===== src/rtl/rr_arbiter_if.sv =====
// Handshake bundle between N requesters and the round-robin arbiter.
// master = requester side, slave = arbiter side.
interface rr_arbiter_if #(
    parameter int N  = 4,
    parameter int IW = 2
);
    logic [N-1:0]  req;
    logic          done;
    logic [N-1:0]  grant;
    logic          grant_valid;
    logic [IW-1:0] grant_idx;
    logic          timeout;

    modport master (
        output req, done,
        input  grant, grant_valid, grant_idx, timeout
    );

    modport slave (
        input  req, done,
        output grant, grant_valid, grant_idx, timeout
    );
endinterface


===== src/rtl/rr_arbiter.sv =====
// Round-robin arbiter with grant held until done or owner request drop.
// Optional forced release after HOLD_MAX cycles when ARB_TIMEOUT_EN is defined.
module rr_arbiter #(
    parameter int N        = 4,
    parameter int IW       = 2,
    parameter int HOLD_MAX = 16
) (
    input  logic         clk,
    input  logic         rst,
    rr_arbiter_if.slave  bus
);

    typedef enum logic {IDLE, BUSY} state_t;

    localparam logic [IW:0]   NV        = (IW+1)'(N);
    localparam logic [IW-1:0] LAST_INIT = IW'(N-1);

    state_t          state_q, state_d;
    logic [N-1:0]    grant_q, grant_d;
    logic            gv_q, gv_d;
    logic [IW-1:0]   idx_q, idx_d;
    logic [IW-1:0]   last_q, last_d;

    logic [IW-1:0]   last_p1;
    logic [2*N-1:0]  req_rot;
    logic [IW-1:0]   off;
    logic [IW:0]     sum;
    logic [IW-1:0]   pick_idx;
    logic [N-1:0]    pick_oh;
    logic            found;
    logic            rel;

    // Rotate the request vector so the search always starts at bit 0,
    // then map the winning offset back to an absolute index modulo N.
    always_comb begin
        last_p1 = (last_q == LAST_INIT) ? '0 : last_q + 1'b1;
        req_rot = {bus.req, bus.req} >> last_p1;
        off     = '0;
        found   = 1'b0;
        for (int j = N-1; j >= 0; j--) begin
            if (req_rot[j]) begin
                off   = IW'(j);
                found = 1'b1;
            end
        end
        sum = {1'b0, last_p1} + {1'b0, off};
        if (sum >= NV)
            sum = sum - NV;
        pick_idx = sum[IW-1:0];
        pick_oh  = {{(N-1){1'b0}}, 1'b1} << pick_idx;
    end

    assign rel = bus.done | ~bus.req[idx_q];

`ifdef ARB_TIMEOUT_EN
    localparam int CW = $clog2(HOLD_MAX + 1);

    logic [CW-1:0] cnt_q, cnt_d;
    logic          to_q, to_d;
    logic          limit;

    assign limit = (cnt_q == CW'(HOLD_MAX-1));
`endif

    always_comb begin
        state_d = state_q;
        grant_d = grant_q;
        gv_d    = gv_q;
        idx_d   = idx_q;
        last_d  = last_q;
`ifdef ARB_TIMEOUT_EN
        cnt_d   = cnt_q;
        to_d    = 1'b0;
`endif
        case (state_q)
            IDLE: begin
                if (found) begin
                    grant_d = pick_oh;
                    gv_d    = 1'b1;
                    idx_d   = pick_idx;
                    state_d = BUSY;
`ifdef ARB_TIMEOUT_EN
                    cnt_d   = '0;
`endif
                end
            end
            BUSY: begin
                if (rel) begin
                    grant_d = '0;
                    gv_d    = 1'b0;
                    last_d  = idx_q;
                    state_d = IDLE;
                end
`ifdef ARB_TIMEOUT_EN
                // A genuine release on the limit cycle wins; no timeout pulse then.
                else if (limit) begin
                    grant_d = '0;
                    gv_d    = 1'b0;
                    last_d  = idx_q;
                    state_d = IDLE;
                    to_d    = 1'b1;
                end else begin
                    cnt_d   = cnt_q + 1'b1;
                end
`endif
            end
            default: state_d = IDLE;
        endcase
    end

    always_ff @(posedge clk) begin
        if (rst) begin
            state_q <= IDLE;
            grant_q <= '0;
            gv_q    <= 1'b0;
            idx_q   <= '0;
            last_q  <= LAST_INIT;
        end else begin
            state_q <= state_d;
            grant_q <= grant_d;
            gv_q    <= gv_d;
            idx_q   <= idx_d;
            last_q  <= last_d;
        end
    end

`ifdef ARB_TIMEOUT_EN
    always_ff @(posedge clk) begin
        if (rst) begin
            cnt_q <= '0;
            to_q  <= 1'b0;
        end else begin
            cnt_q <= cnt_d;
            to_q  <= to_d;
        end
    end

    assign bus.timeout = to_q;
`else
    assign bus.timeout = 1'b0;
`endif

    assign bus.grant       = grant_q;
    assign bus.grant_valid = gv_q;
    assign bus.grant_idx   = idx_q;

endmodule


===== src/flat_wrapper.sv =====
// flat-port wrapper written by rule: the top's interface ports become plain ports
module rr_arbiter_flat 
#(
    parameter int N        = 4,
    parameter int IW       = 2,
    parameter int HOLD_MAX = 16
)
  (clk, rst, bus_req, bus_done, bus_grant, bus_grant_valid, bus_grant_idx, bus_timeout);
  rr_arbiter_if #(.N(N), .IW(IW)) bus_i ();
  input  logic clk;
  input  logic rst;
  input wire logic [$bits(bus_i.req)-1:0] bus_req;
  input wire logic [$bits(bus_i.done)-1:0] bus_done;
  output wire logic [$bits(bus_i.grant)-1:0] bus_grant;
  output wire logic [$bits(bus_i.grant_valid)-1:0] bus_grant_valid;
  output wire logic [$bits(bus_i.grant_idx)-1:0] bus_grant_idx;
  output wire logic [$bits(bus_i.timeout)-1:0] bus_timeout;
  assign bus_i.req = bus_req;
  assign bus_i.done = bus_done;
  assign bus_grant = bus_i.grant;
  assign bus_grant_valid = bus_i.grant_valid;
  assign bus_grant_idx = bus_i.grant_idx;
  assign bus_timeout = bus_i.timeout;
  rr_arbiter #(.N(N), .IW(IW), .HOLD_MAX(HOLD_MAX)) u_core (.clk(clk), .rst(rst), .bus(bus_i));
endmodule

===== config.mk =====
export PLATFORM = asap7
export DESIGN_NAME = rr_arbiter_flat
export DESIGN_NICKNAME = d
export VERILOG_FILES = /design/src/rtl/rr_arbiter_if.sv /design/src/rtl/rr_arbiter.sv /design/src/flat_wrapper.sv
export SDC_FILE = /design/constraint.sdc
export NUM_CORES = 1
export LEC_CHECK = 0
export BUFFER_PORTS_ARGS = -buffer_cell BUFx2_ASAP7_75t_R
export CAP_MARGIN = 5
export CORE_MARGIN = 1.2
export CORE_UTILIZATION = 30
export CORNER = BC
export CTS_CLUSTER_DIAMETER = 5
export DETAILED_ROUTE_END_ITERATION = 8
export SYNTH_ARGS = -nofsm -noshare
export SYNTH_HDL_FRONTEND = slang
export SYNTH_SLANG_ARGS = --single-unit
export TNS_END_PERCENT = 5

===== constraint.sdc =====
# times in ps, capacitances in fF
create_clock -name clk -period 169 [get_ports clk]
set_clock_uncertainty 5 [all_clocks]
set_input_delay 25.35 -clock clk [delete_from_list [all_inputs] [get_ports clk]]
set_output_delay 25.35 -clock clk [all_outputs]
set_load 0.5 [all_outputs]

==> summary.txt, run 1 <==
Final layout
  • # nets final: 129
  • Multi-input gate area: between 6 and 7 um^2
  • Register Area: ~2.9 um^2
  • Core Util, Final: 43.47%
  • Fraction of layout cells with a size suffix above 1: 52.89%
  • Antenna diode count: 0
  • # fillers: 178
  • Synth-to-layout area growth: 35.38%

Logic synthesis
  • #FFs+latches synth: 10
  • Yosys warning total: 1
  • Post-Synthesis Cells: 90
  • Synth top area share: 27.21%
  • Simple-gate share of the synthesized area: 23.54%
  • Dominant cells by area after synthesis: DFFHQNx1, INVx1, NAND2x1, AO22x1, OR2x2
  • Synth Flop Type: DFFHQNx1
  • Post-Syn Nets: 97
  • Asr flop ratio synth: 0%
  • Most frequent cell after synthesis: INVx1
  • Main combinational cell family by area after synthesis: compound AO/OA/AOI/OAI gates
  • Post-synthesis adder-cell area fraction: 2.449%
  • XOR/XNOR share of the synthesized area: about 1.5%
  • Post-synthesis compound-gate area fraction: 32.11%
  • Post-synth top cells: INVx1, DFFHQNx1, NAND2x1
  • Synth area leader: DFFHQNx1
  • Cell variety after synth: 27
  • Post-Syn Area per Cell: roughly 0.12 um^2
  • Post-synthesis sequential area ratio: 27.21%
  • Post-synthesis cell area: about 11 um^2

Clock network
  • CTS root buf: BUFx2
  • Hold Buf Count CTS: 0
  • Clk slew on worst S/H paths: 16 ps
  • CTS Buffer Depth: 2
  • CTS tree: built
  • Clock latency on the worst-skew pair: around 30 ps
  • Total CTS buffers: 3
  • CTS H-tree depth: 1
  • Clock Sinks: 10

STA
  • Tmin final: 165.2 ps
  • Final worst-path cycle share: 97.76%
  • Final hold vios: 0
  • Setup tns final: 0 ps
  • Pins Over Slew Limit: 0
  • Setup Viol. Count Final: 0
  • RSZ-0062 raised after global routing: true
  • Relative slew slack: 89.10%
  • Slew @ Worst Pin: approximately 35 ps
  • F_max: roughly 6100 MHz

Drt
  • WL final: approximately 210 um
  • Via density: 5.110
  • Final ANT Viol Nets: 0
  • Wire per inst: 1.264 um
  • First DRT Iteration DRCs: 32
  • DRC viols: 0
  • Via count: 833
  • Pre-antenna DRT Iters: 2

Global route
  • First-pass GRT wire length: 339 um
  • Total gr overflow: 0
  • Vias in the first global route: 829
  • Largest net degree at the start of global routing: 9
  • Tot GR Track Use: 3.895%

Worst setup path
  • Reg2reg setup slack: around 3.8 ps
  • Delay of the slowest critical-path stage: 54 ps
  • Critical R2R Launch: u_core.bus.grant_idx[0]
  • CP endpoint kind: register
  • Critical path type: register to register
  • WP buf/inv: 0
  • Max FO, Critical Path: 7
  • Arrival time at the worst endpoint: ~180 ps
  • RR Endpoint: u_core.bus.grant[3]
  • CP required: 189 ps
  • Reg2reg path depth: 5
  • CP top delay family: compound AO/OA/AOI/OAI gates
  • CP Launch Type: register
  • Crit path cell chain: NAND2x1 -> OA211x2 -> OA31x2 -> OA21x2 -> AO33x2
  • Slowest CP cell: DFFHQNx2
  • WP depth: 5

Hold path
  • Hold-critical path depth: 2
  • Hold crit path type: primary input to register
  • WHS Endpoint: u_core.bus.grant[2]
  • HP Start: rst

Floorplan
  • Die area: 70.16 um^2
  • Die Wd: 8.376 um
  • Rows: 21
  • I/O pins: 15
  • Core Box Area: 33.37 um^2
  • Die height: 8.376 um
  • Initial Util: 32.11%

Power and ir drop
  • Max IR drop VDD: 0.009946 V
  • Leak pwr: 9.017 nW
  • Cell Pwr Density: about 21,000 nW/um^2

Placed design
  • Port bufs: 13
  • Gpl congestion: 0.4640
  • DP Wirelength: 172.4 um

Run
  • Max cap viols: 0

Outcome
  • Status: finished clean
how the worst max path moves through the flow:
stage,start,endpoint,slack (ps)
floorplan,u_core.bus.grant_idx[0],u_core.bus.grant[1],0.3
global placement,u_core.bus.grant_idx[0],u_core.bus.grant[3],-6
detailed placement,u_core.bus.grant_idx[0],u_core.bus.grant[3],-6
CTS,u_core.bus.grant_idx[0],u_core.bus.grant[3],1
global route,u_core.bus.grant_idx[0],u_core.bus.grant[3],-0.5
finish,u_core.bus.grant_idx[0],u_core.bus.grant[3],4
kinds of logic (layout without fill, tap and decap cells):
group	count (synthesis)	count (layout)
AND/OR/NAND/NOR	28	28
AO/OA/AOI/OAI	26	26
buffers and inverters	22	53
flip-flops	10	10
adder cells (fa/ha/maj)	2	2
other	1	1
XOR/XNOR	1	1
power by group:
part	switching (mW)	total, mW	internal (mW)
logic	0.0523	0.121	0.0691
registers	0.00962	0.113	0.104
clock network	0.0349	0.0730	0.0380
total	0.0969	0.308	0.211
routing by layer:
metal | vias to the layer above | track usage, % | wire length (um)
M5 | 0 | 1.296 | 9
M2 | 432 | 7.803 | 83
M1 | 363 | - | -
M7 | - | 0 | 0
M6 | 0 | 0 | 0
M4 | 11 | 2.381 | 17
M3 | 27 | 7.664 | 96
flip-flops by register name, indices dropped and copies added, names as in the netlist:
signal	flops
u_core.bus.grant	4
u_core.bus.grant_idx	2
u_core.last_q	2
u_core.bus.grant_valid	1
u_core.state_q	1
timing repair:
action / CTS / global route
cloned: 0 / 0
endpoints found under the setup margin: 5 / 5
setup buffers: 0 / 4
resized for setup: 2 / 0
pin swaps: 0 / 4
layout by cell type, fill, tap and decap left out, drive strengths merged:
cell type,count
NAND2,7
OA31,2
OR2,7
AO22,4
TIELO,1
OR3,2
AO21,3
AOI211,2
XNOR2,1
BUF,37
NOR2,5
AND2,3
AO33,2
DFFHQN,10
OA21,4
AOI21,4
INV,16
MAJ,2
OR4,2
OA211,3
AOI22,1
AOI221,1
AND3,2
area by class of cell:
class	count	area share, %
multi-input cells	57	44.02
flip-flops and latches	10	20.30
repair buffers	33	19.80
well taps	42	8.442
inverters	16	4.824
clock buffers	4	2.312
tie cells	1	0.3015
metrics by stage:
step | setup slack (ps) | hold WS [ps] | power [mW] | std cells | instance area [um^2]
2_1_floorplan | 0.3473 | 27.82 | 0.1993 | 90 | 10.77
3_3_place_gp | -5.858 | 35.40 | 0.2289 | 155 | 13.73
3_5_place_dp | -6.251 | 36.16 | 0.2297 | 155 | 13.73
4_1_cts | 0.9571 | 3.943 | 0.3011 | 159 | 14.10
5_1_grt | -0.4500 | 3.622 | 0.3200 | 163 | 14.51
6_report | 3.780 | 4.488 | 0.3076 | 163 | 14.51
No activity file was read; power rests on OpenSTA's default activity.
==> run 2: changes to the inputs <==
--- a/config.mk
+++ b/config.mk
@@ -5,6 +5,7 @@
 export SDC_FILE = /design/constraint.sdc
 export NUM_CORES = 1
 export LEC_CHECK = 0
+export ABC_AREA = 1
 export BUFFER_PORTS_ARGS = -buffer_cell BUFx2_ASAP7_75t_R
 export CAP_MARGIN = 5
 export CORE_MARGIN = 1.2
==> summary.txt, run 2 <==
Outcome
  • Status: complete, but fails checks
  • Failing checks: negative setup slack

Drt
  • DRC viols: 0
  • First DRT Iteration DRCs: 2
  • WL final: around 250 um
  • Final ANT Viol Nets: 0
  • Via density: 4.948
  • Pre-antenna DRT Iters: 2
  • Via count: 1,039
  • Wire per inst: 1.205 um

Final layout
  • Most frequent cells in the layout: BUFx3, NAND2x1, OAI21x1
  • Fraction of layout cells with a size suffix above 1: a little over two fifths
  • Antenna diode count: 0
  • Synth-to-layout area growth: 43.94%
  • # nets final: between 150 and 200
  • Core Util, Final: 44.64%
  • Most common cell after layout, fill and taps aside: BUFx3
  • # fillers: 229
  • Non-Filler Instances: between 200 and 250
  • Largest register FFs: 4

Clock network
  • CTS root buf: BUFx2
  • CTS Buffer Depth: 2
  • Clock Sinks: 10
  • Clock latency on the worst-skew pair: 30 ps
  • CTS H-tree depth: 1
  • Clk slew on worst S/H paths: 17 ps
  • CTS tree: built
  • Total CTS buffers: 3
  • Hold Buf Count CTS: 0

Global route
  • Largest net degree at the start of global routing: 9
  • Total gr overflow: 0
  • Vias in the first global route: 1,114
  • Tot GR Track Use: 4.191%
  • First-pass GRT wire length: roughly 450 um

STA
  • Slew @ Worst Pin: about 42 ps
  • Final worst-path cycle share: 131.3%
  • Relative slew slack: 86.95%
  • Pins Over Slew Limit: 0
  • RSZ-0062 raised after global routing: true
  • Worst Slack Setup Final: -52.88 ps
  • Tmin final: 221.9 ps
  • F_max: 4507 MHz
  • Setup Viol. Count Final: 8
  • Final hold vios: 0

Worst setup path
  • CP endpoint kind: register
  • Arrival time at the worst endpoint: 241 ps
  • CP Launch Type: register
  • Critical path type: register to register
  • Reg2reg setup slack: -53 ps
  • Critical R2R Launch: u_core.last_q[0]
  • RR Endpoint: u_core.bus.grant_idx[1]
  • CP required: 188 ps
  • Max FO, Critical Path: 8
  • Reg2reg path depth: 9
  • Worst setup path startpoint: u_core.last_q[0]

Logic synthesis
  • Synth top area share: 22.03%
  • Post-synth top cells: NAND2x1, OAI21x1, NOR2x1
  • Yosys warning total: 1
  • Synth area leader: DFFHQNx1
  • Synth Flop Type: DFFHQNx1
  • Post-synthesis sequential area ratio: between 20 and 25%
  • Post-Syn Nets: 122
  • Asr flop ratio synth: 0%
  • Post-Syn Area per Cell: 0.1151 um^2
  • Most frequent cell after synthesis: NAND2x1
  • #FFs+latches synth: 10
  • Post-synthesis cell area: 13.24 um^2
  • Post-Synthesis Cells: about 120
  • Cell variety after synth: 23
  • Dominant cells by area after synthesis: DFFHQNx1, OAI21x1, NAND2x1, NOR2x1, AOI21x1

Floorplan
  • Rows: 24
  • Core Box Area: 42.69 um^2
  • I/O pins: 15
  • Die area: 81.76 um^2
  • Initial Util: 31.01%
  • Die Wd: 9.042 um
  • Die height: around 9.0 um

Run
  • Max cap viols: 0

Power and ir drop
  • Cell Pwr Density: 55,370 nW/um^2
  • Max IR drop VDD: 0.007489 V
  • Leak pwr: 11.88 nW

Hold path
  • HP Start: rst
  • Hold-critical path depth: 2
  • WHS Endpoint: u_core.bus.grant[2]
  • Hold crit path type: primary input to register

Placed design
  • Port bufs: 13
  • Pre-CTS setup slack: -61.40 ps
  • DP Wirelength: 223.9 um
  • Gpl congestion: 0.5071
  • Placed Instances: 201
-- run 2: cell types whose count changed after synthesis, sizes merged, moves of 4 or more --
cell / previous run / this run
OR2: 7 / 0
OAI21: 0 / 17
AOI21: 4 / 10
NOR2: 5 / 17
AO22: 4 / 0
NAND2: 7 / 22
NAND3: 0 / 5
-- run 2: cell families (layout without fill, tap and decap cells) --
| group | after synthesis | after routing | share of synthesized area [%] |
|---|---|---|---|
| AO/OA/AOI/OAI | 36 | 36 | 30.95 |
| XOR/XNOR | 2 | 2 | 2.423 |
| buffers and inverters | 17 | 64 | 7.269 |
| flip-flops | 10 | 10 | 22.03 |
| other | 1 | 1 | 0.3304 |
| AND/OR/NAND/NOR | 49 | 49 | 37.00 |
-- run 2: cell type report --
cell class / instances / area, um^2 / share of cell area, %
multi-input combinational: 87 / 9.492 / 49.81
timing repair buffer: 46 / 4.184 / 21.96
sequential: 10 / 2.916 / 15.30
tap: 48 / 1.400 / 7.345
inverter: 14 / 0.6853 / 3.596
clock buffer: 4 / 0.3353 / 1.760
tie: 1 / 0.04374 / 0.2295
-- run 2: how the worst max path moves through the flow --
stage | slack [ps] | end
5_1_grt | -61 | u_core.bus.grant[0]
4_1_cts | -54 | u_core.bus.grant[0]
3_3_place_gp | -57 | u_core.bus.grant_idx[1]
2_1_floorplan | -56 | u_core.bus.grant_idx[1]
3_5_place_dp | -61 | u_core.bus.grant[2]
6_report | -53 | u_core.bus.grant_idx[1]
-- run 2: worst max-delay path, stage by stage, from the launching register on --
cell	delay [ps]
DFFHQNx1	40
BUFx6f	17
XNOR2x2	37
NAND2x1	23
AND2x2	20
NAND3x1	16
BUFx6f	18
AOI21x1	12
NOR2x1	12
AOI21x1	9
-- run 2: timing repair --
action | in CTS | in global routing
setup buffers | 4 | 1
endpoints found under the hold margin | 0 | 0
gates cloned | 0 | 0
pin swaps | 10 | 6
setup endpoints to repair | 8 | 9
resized for setup | 1 | 3
-- run 2: per-stage QoR --
step                      power, mW  hold slack (ps)  cell area (um^2)  setup TNS (ps)
after CTS                     1.046            1.116             18.78          -365.3
after floorplan              0.7250            32.76             13.24          -386.0
final                         1.055            1.409             19.06          -375.3
after global routing          1.101            1.647             19.06          -435.4
after global placement       0.9361            34.18             18.04          -393.7
after detailed placement     0.9432            34.82             18.04          -419.1
-- run 2: power breakdown --
part / total, mW / switching (mW) / internal [mW] / leakage (nW)
Clock: 0.0729 / 0.0349 / 0.0380 / 0.217
Sequential: 0.169 / 0.0163 / 0.152 / 1.56
Combinational: 0.813 / 0.446 / 0.367 / 10.1
-- run 2: layer usage --
| layer | up-vias | GRT usage (%) | wire (um) |
|---|---|---|---|
| M7 | - | 0 | 0 |
| M5 | 0 | 1.134 | 6 |
| M3 | 26 | 9.004 | 128 |
| M1 | 465 | - | - |
| M4 | 5 | 1.553 | 15 |
| M2 | 543 | 8.462 | 102 |
| M6 | 0 | 0 | 0 |
==> run 3: changes to the inputs <==
--- a/config.mk
+++ b/config.mk
@@ -8,11 +8,13 @@
 export ABC_AREA = 1
 export BUFFER_PORTS_ARGS = -buffer_cell BUFx2_ASAP7_75t_R
 export CAP_MARGIN = 5
-export CORE_MARGIN = 1.2
+export CELL_PAD_IN_SITES_DETAIL_PLACEMENT = 1
+export CELL_PAD_IN_SITES_GLOBAL_PLACEMENT = 1
 export CORE_UTILIZATION = 30
 export CORNER = BC
 export CTS_CLUSTER_DIAMETER = 5
 export DETAILED_ROUTE_END_ITERATION = 8
+export PLACE_DENSITY_LB_ADDON = 0.1
 export SYNTH_ARGS = -nofsm -noshare
 export SYNTH_HDL_FRONTEND = slang
 export SYNTH_SLANG_ARGS = --single-unit
==> summary.txt, run 3 (synthesis gave the netlist of run 2 again) <==
Final layout
  • Most common cell after layout, fill and taps aside: BUFx3
  • Most frequent cells in the layout: BUFx3, NAND2x1, OAI21x1
  • Fraction of layout cells with a size suffix above 1: between 40% and 50%
  • Largest register FFs: 4
  • Antenna diode count: 0
  • Synth-to-layout area growth: 42.95%
  • Non-Filler Instances: 212
  • # nets final: 172

Floorplan
  • Die area: around 75 um^2
  • Initial Util: 31.01%
  • I/O pins: 15
  • Rows: 24
  • Die Wd: 8.642 um
  • Die height: roughly 8.6 um
  • Core Box Area: roughly 43 um^2

Worst setup path
  • Worst setup path startpoint: u_core.last_q[0]
  • Critical path type: register to register
  • CP Launch Type: register
  • CP required: 185 ps
  • Crit path cell chain: BUFx6f -> XNOR2x2 -> NAND2x1 -> NAND2x1 -> OAI21x1 -> NAND3x1 -> BUFx3 -> BUFx3 -> AOI21x1 -> OAI21x1 -> AOI21x1
  • Reg2reg path depth: 11
  • Delay of the slowest critical-path stage: 40 ps
  • CP endpoint kind: register
  • RR Endpoint: u_core.bus.grant[0]
  • Reg2reg setup slack: -51 ps
  • Critical R2R Launch: u_core.last_q[0]
  • Arrival time at the worst endpoint: 236 ps
  • Max FO, Critical Path: 8
  • Slowest CP cell: DFFHQNx1

Placed design
  • Placed Instances: 205
  • Gpl congestion: around 0.48
  • Port bufs: 13
  • DP Wirelength: roughly 240 um

Drt
  • Via count: 1,054
  • Pre-antenna DRT Iters: 2
  • DRC viols: 0
  • Final ANT Viol Nets: 0
  • Routed wl M4: 13 um
  • M3 wire length: 130 um
  • Via density: ~5
  • First DRT Iteration DRCs: 11
  • Routed M2 length: 111 um
  • Wire per inst: ~1.2 um
  • WL final: 257 um

STA
  • Relative slew slack: 87.73%
  • Worst Slack Setup Final: -51.42 ps
  • Pins Over Slew Limit: 0
  • Tmin final: between 200 and 250 ps
  • Final hold vios: 0
  • Setup tns final: -367.7 ps
  • Setup Viol. Count Final: 8
  • F_max: approximately 4500 MHz
  • Slew @ Worst Pin: 39.26 ps
  • RSZ-0062 raised after global routing: true
  • WHS: 2.422 ps
  • Final worst-path cycle share: 130.4%

Clock network
  • Hold Buf Count CTS: 0
  • Clock latency on the worst-skew pair: 30 ps
  • Clock Sinks: 10
  • CTS Buffer Depth: 2
  • Clk slew on worst S/H paths: 16 ps
  • Total CTS buffers: 3
  • CTS H-tree depth: 1
  • CTS root buf: BUFx2
  • CTS tree: built

Run
  • Max cap viols: 0

Global route
  • Total gr overflow: 0
  • Vias in the first global route: roughly 1,100
  • Tot GR Track Use: 4.606%
  • Largest net degree at the start of global routing: 9
  • First-pass GRT wire length: 453 um

Hold path
  • WHS Endpoint: u_core.bus.grant[2]
  • HP Start: rst
  • Hold crit path type: primary input to register
  • Hold-critical path depth: 2

Power and ir drop
  • Max IR drop VDD: 0.006429 V
  • Cell Pwr Density: between 50,000 and 60,000 nW/um^2
  • Leak pwr: 11.77 nW

Outcome
  • Failing checks: negative setup slack
  • Status: complete, but fails checks
==> run 3: changes by cell type in the layout (fill, tap and decap cells not counted), sizes merged <==
cell / previous run / this run
BUF: 50 / 52
==> run 3: stage by stage <==
| step | cell area (um^2) | setup WS (ps) | util (%) | total power, mW |
|---|---|---|---|---|
| finish | 18.92 | -51.42 | 44.33 | 1.059 |
| global route | 18.92 | -61.02 | 44.33 | 1.108 |
| detailed placement | 18.21 | -60.04 | 42.66 | 0.9698 |
| global placement | 18.21 | -61.14 | 42.66 | 0.9663 |
| floorplan | 13.24 | -56.00 | - | 0.7250 |
| CTS | 18.78 | -55.51 | 43.99 | 1.059 |
==> run 3: area by class of cell <==
cell class | count | area, um^2
fill | 315 | 23.77
sequential | 10 | 2.916
multi-input combinational | 87 | 9.375
timing repair buffer | 48 | 4.184
tap | 48 | 1.400
inverter | 14 | 0.6707
clock buffer | 4 | 0.3353
tie | 1 | 0.04374
==> run 3: power by group <==
part	internal (mW)	switching (mW)
clock	0.0380	0.0339
sequential	0.153	0.0159
combinational	0.372	0.447
total	0.562	0.497
==> run 3: what timing repair did <==
action                                  4_1_cts  5_1_grt
endpoints found under the setup margin        8        9
pin swaps                                     8        7
gates resized for setup                       1        0
setup buffers                                 2        1
==> run 3: worst max-delay path, delay by kind of cell (launching register included) <==
kind	cells	cell delay (ps)
compound gates	4	39
xor+xnor	1	39
buf+inv	3	47
flops	1	40
simple gates	3	38
==> run 3: worst max-delay path by stage <==
stage	to	cells after the start
after CTS	u_core.bus.grant[2]	9
final	u_core.bus.grant[0]	11
after global routing	u_core.bus.grant[0]	9
after detailed placement	u_core.bus.grant[2]	9
after global placement	u_core.bus.grant[2]	9
after floorplan	u_core.bus.grant_idx[1]	10
==> run 3: metal layers <==
layer  vias to the layer above  GRT usage, %  part of all wire (%)
M1                         469             -                     -
M2                         558         9.976                    43
M3                          21         9.732                    51
M4                           6         1.851                   5.1
M5                           0        0.5131                  0.78
M6                           0             0                     0
M7                           -             0                     0
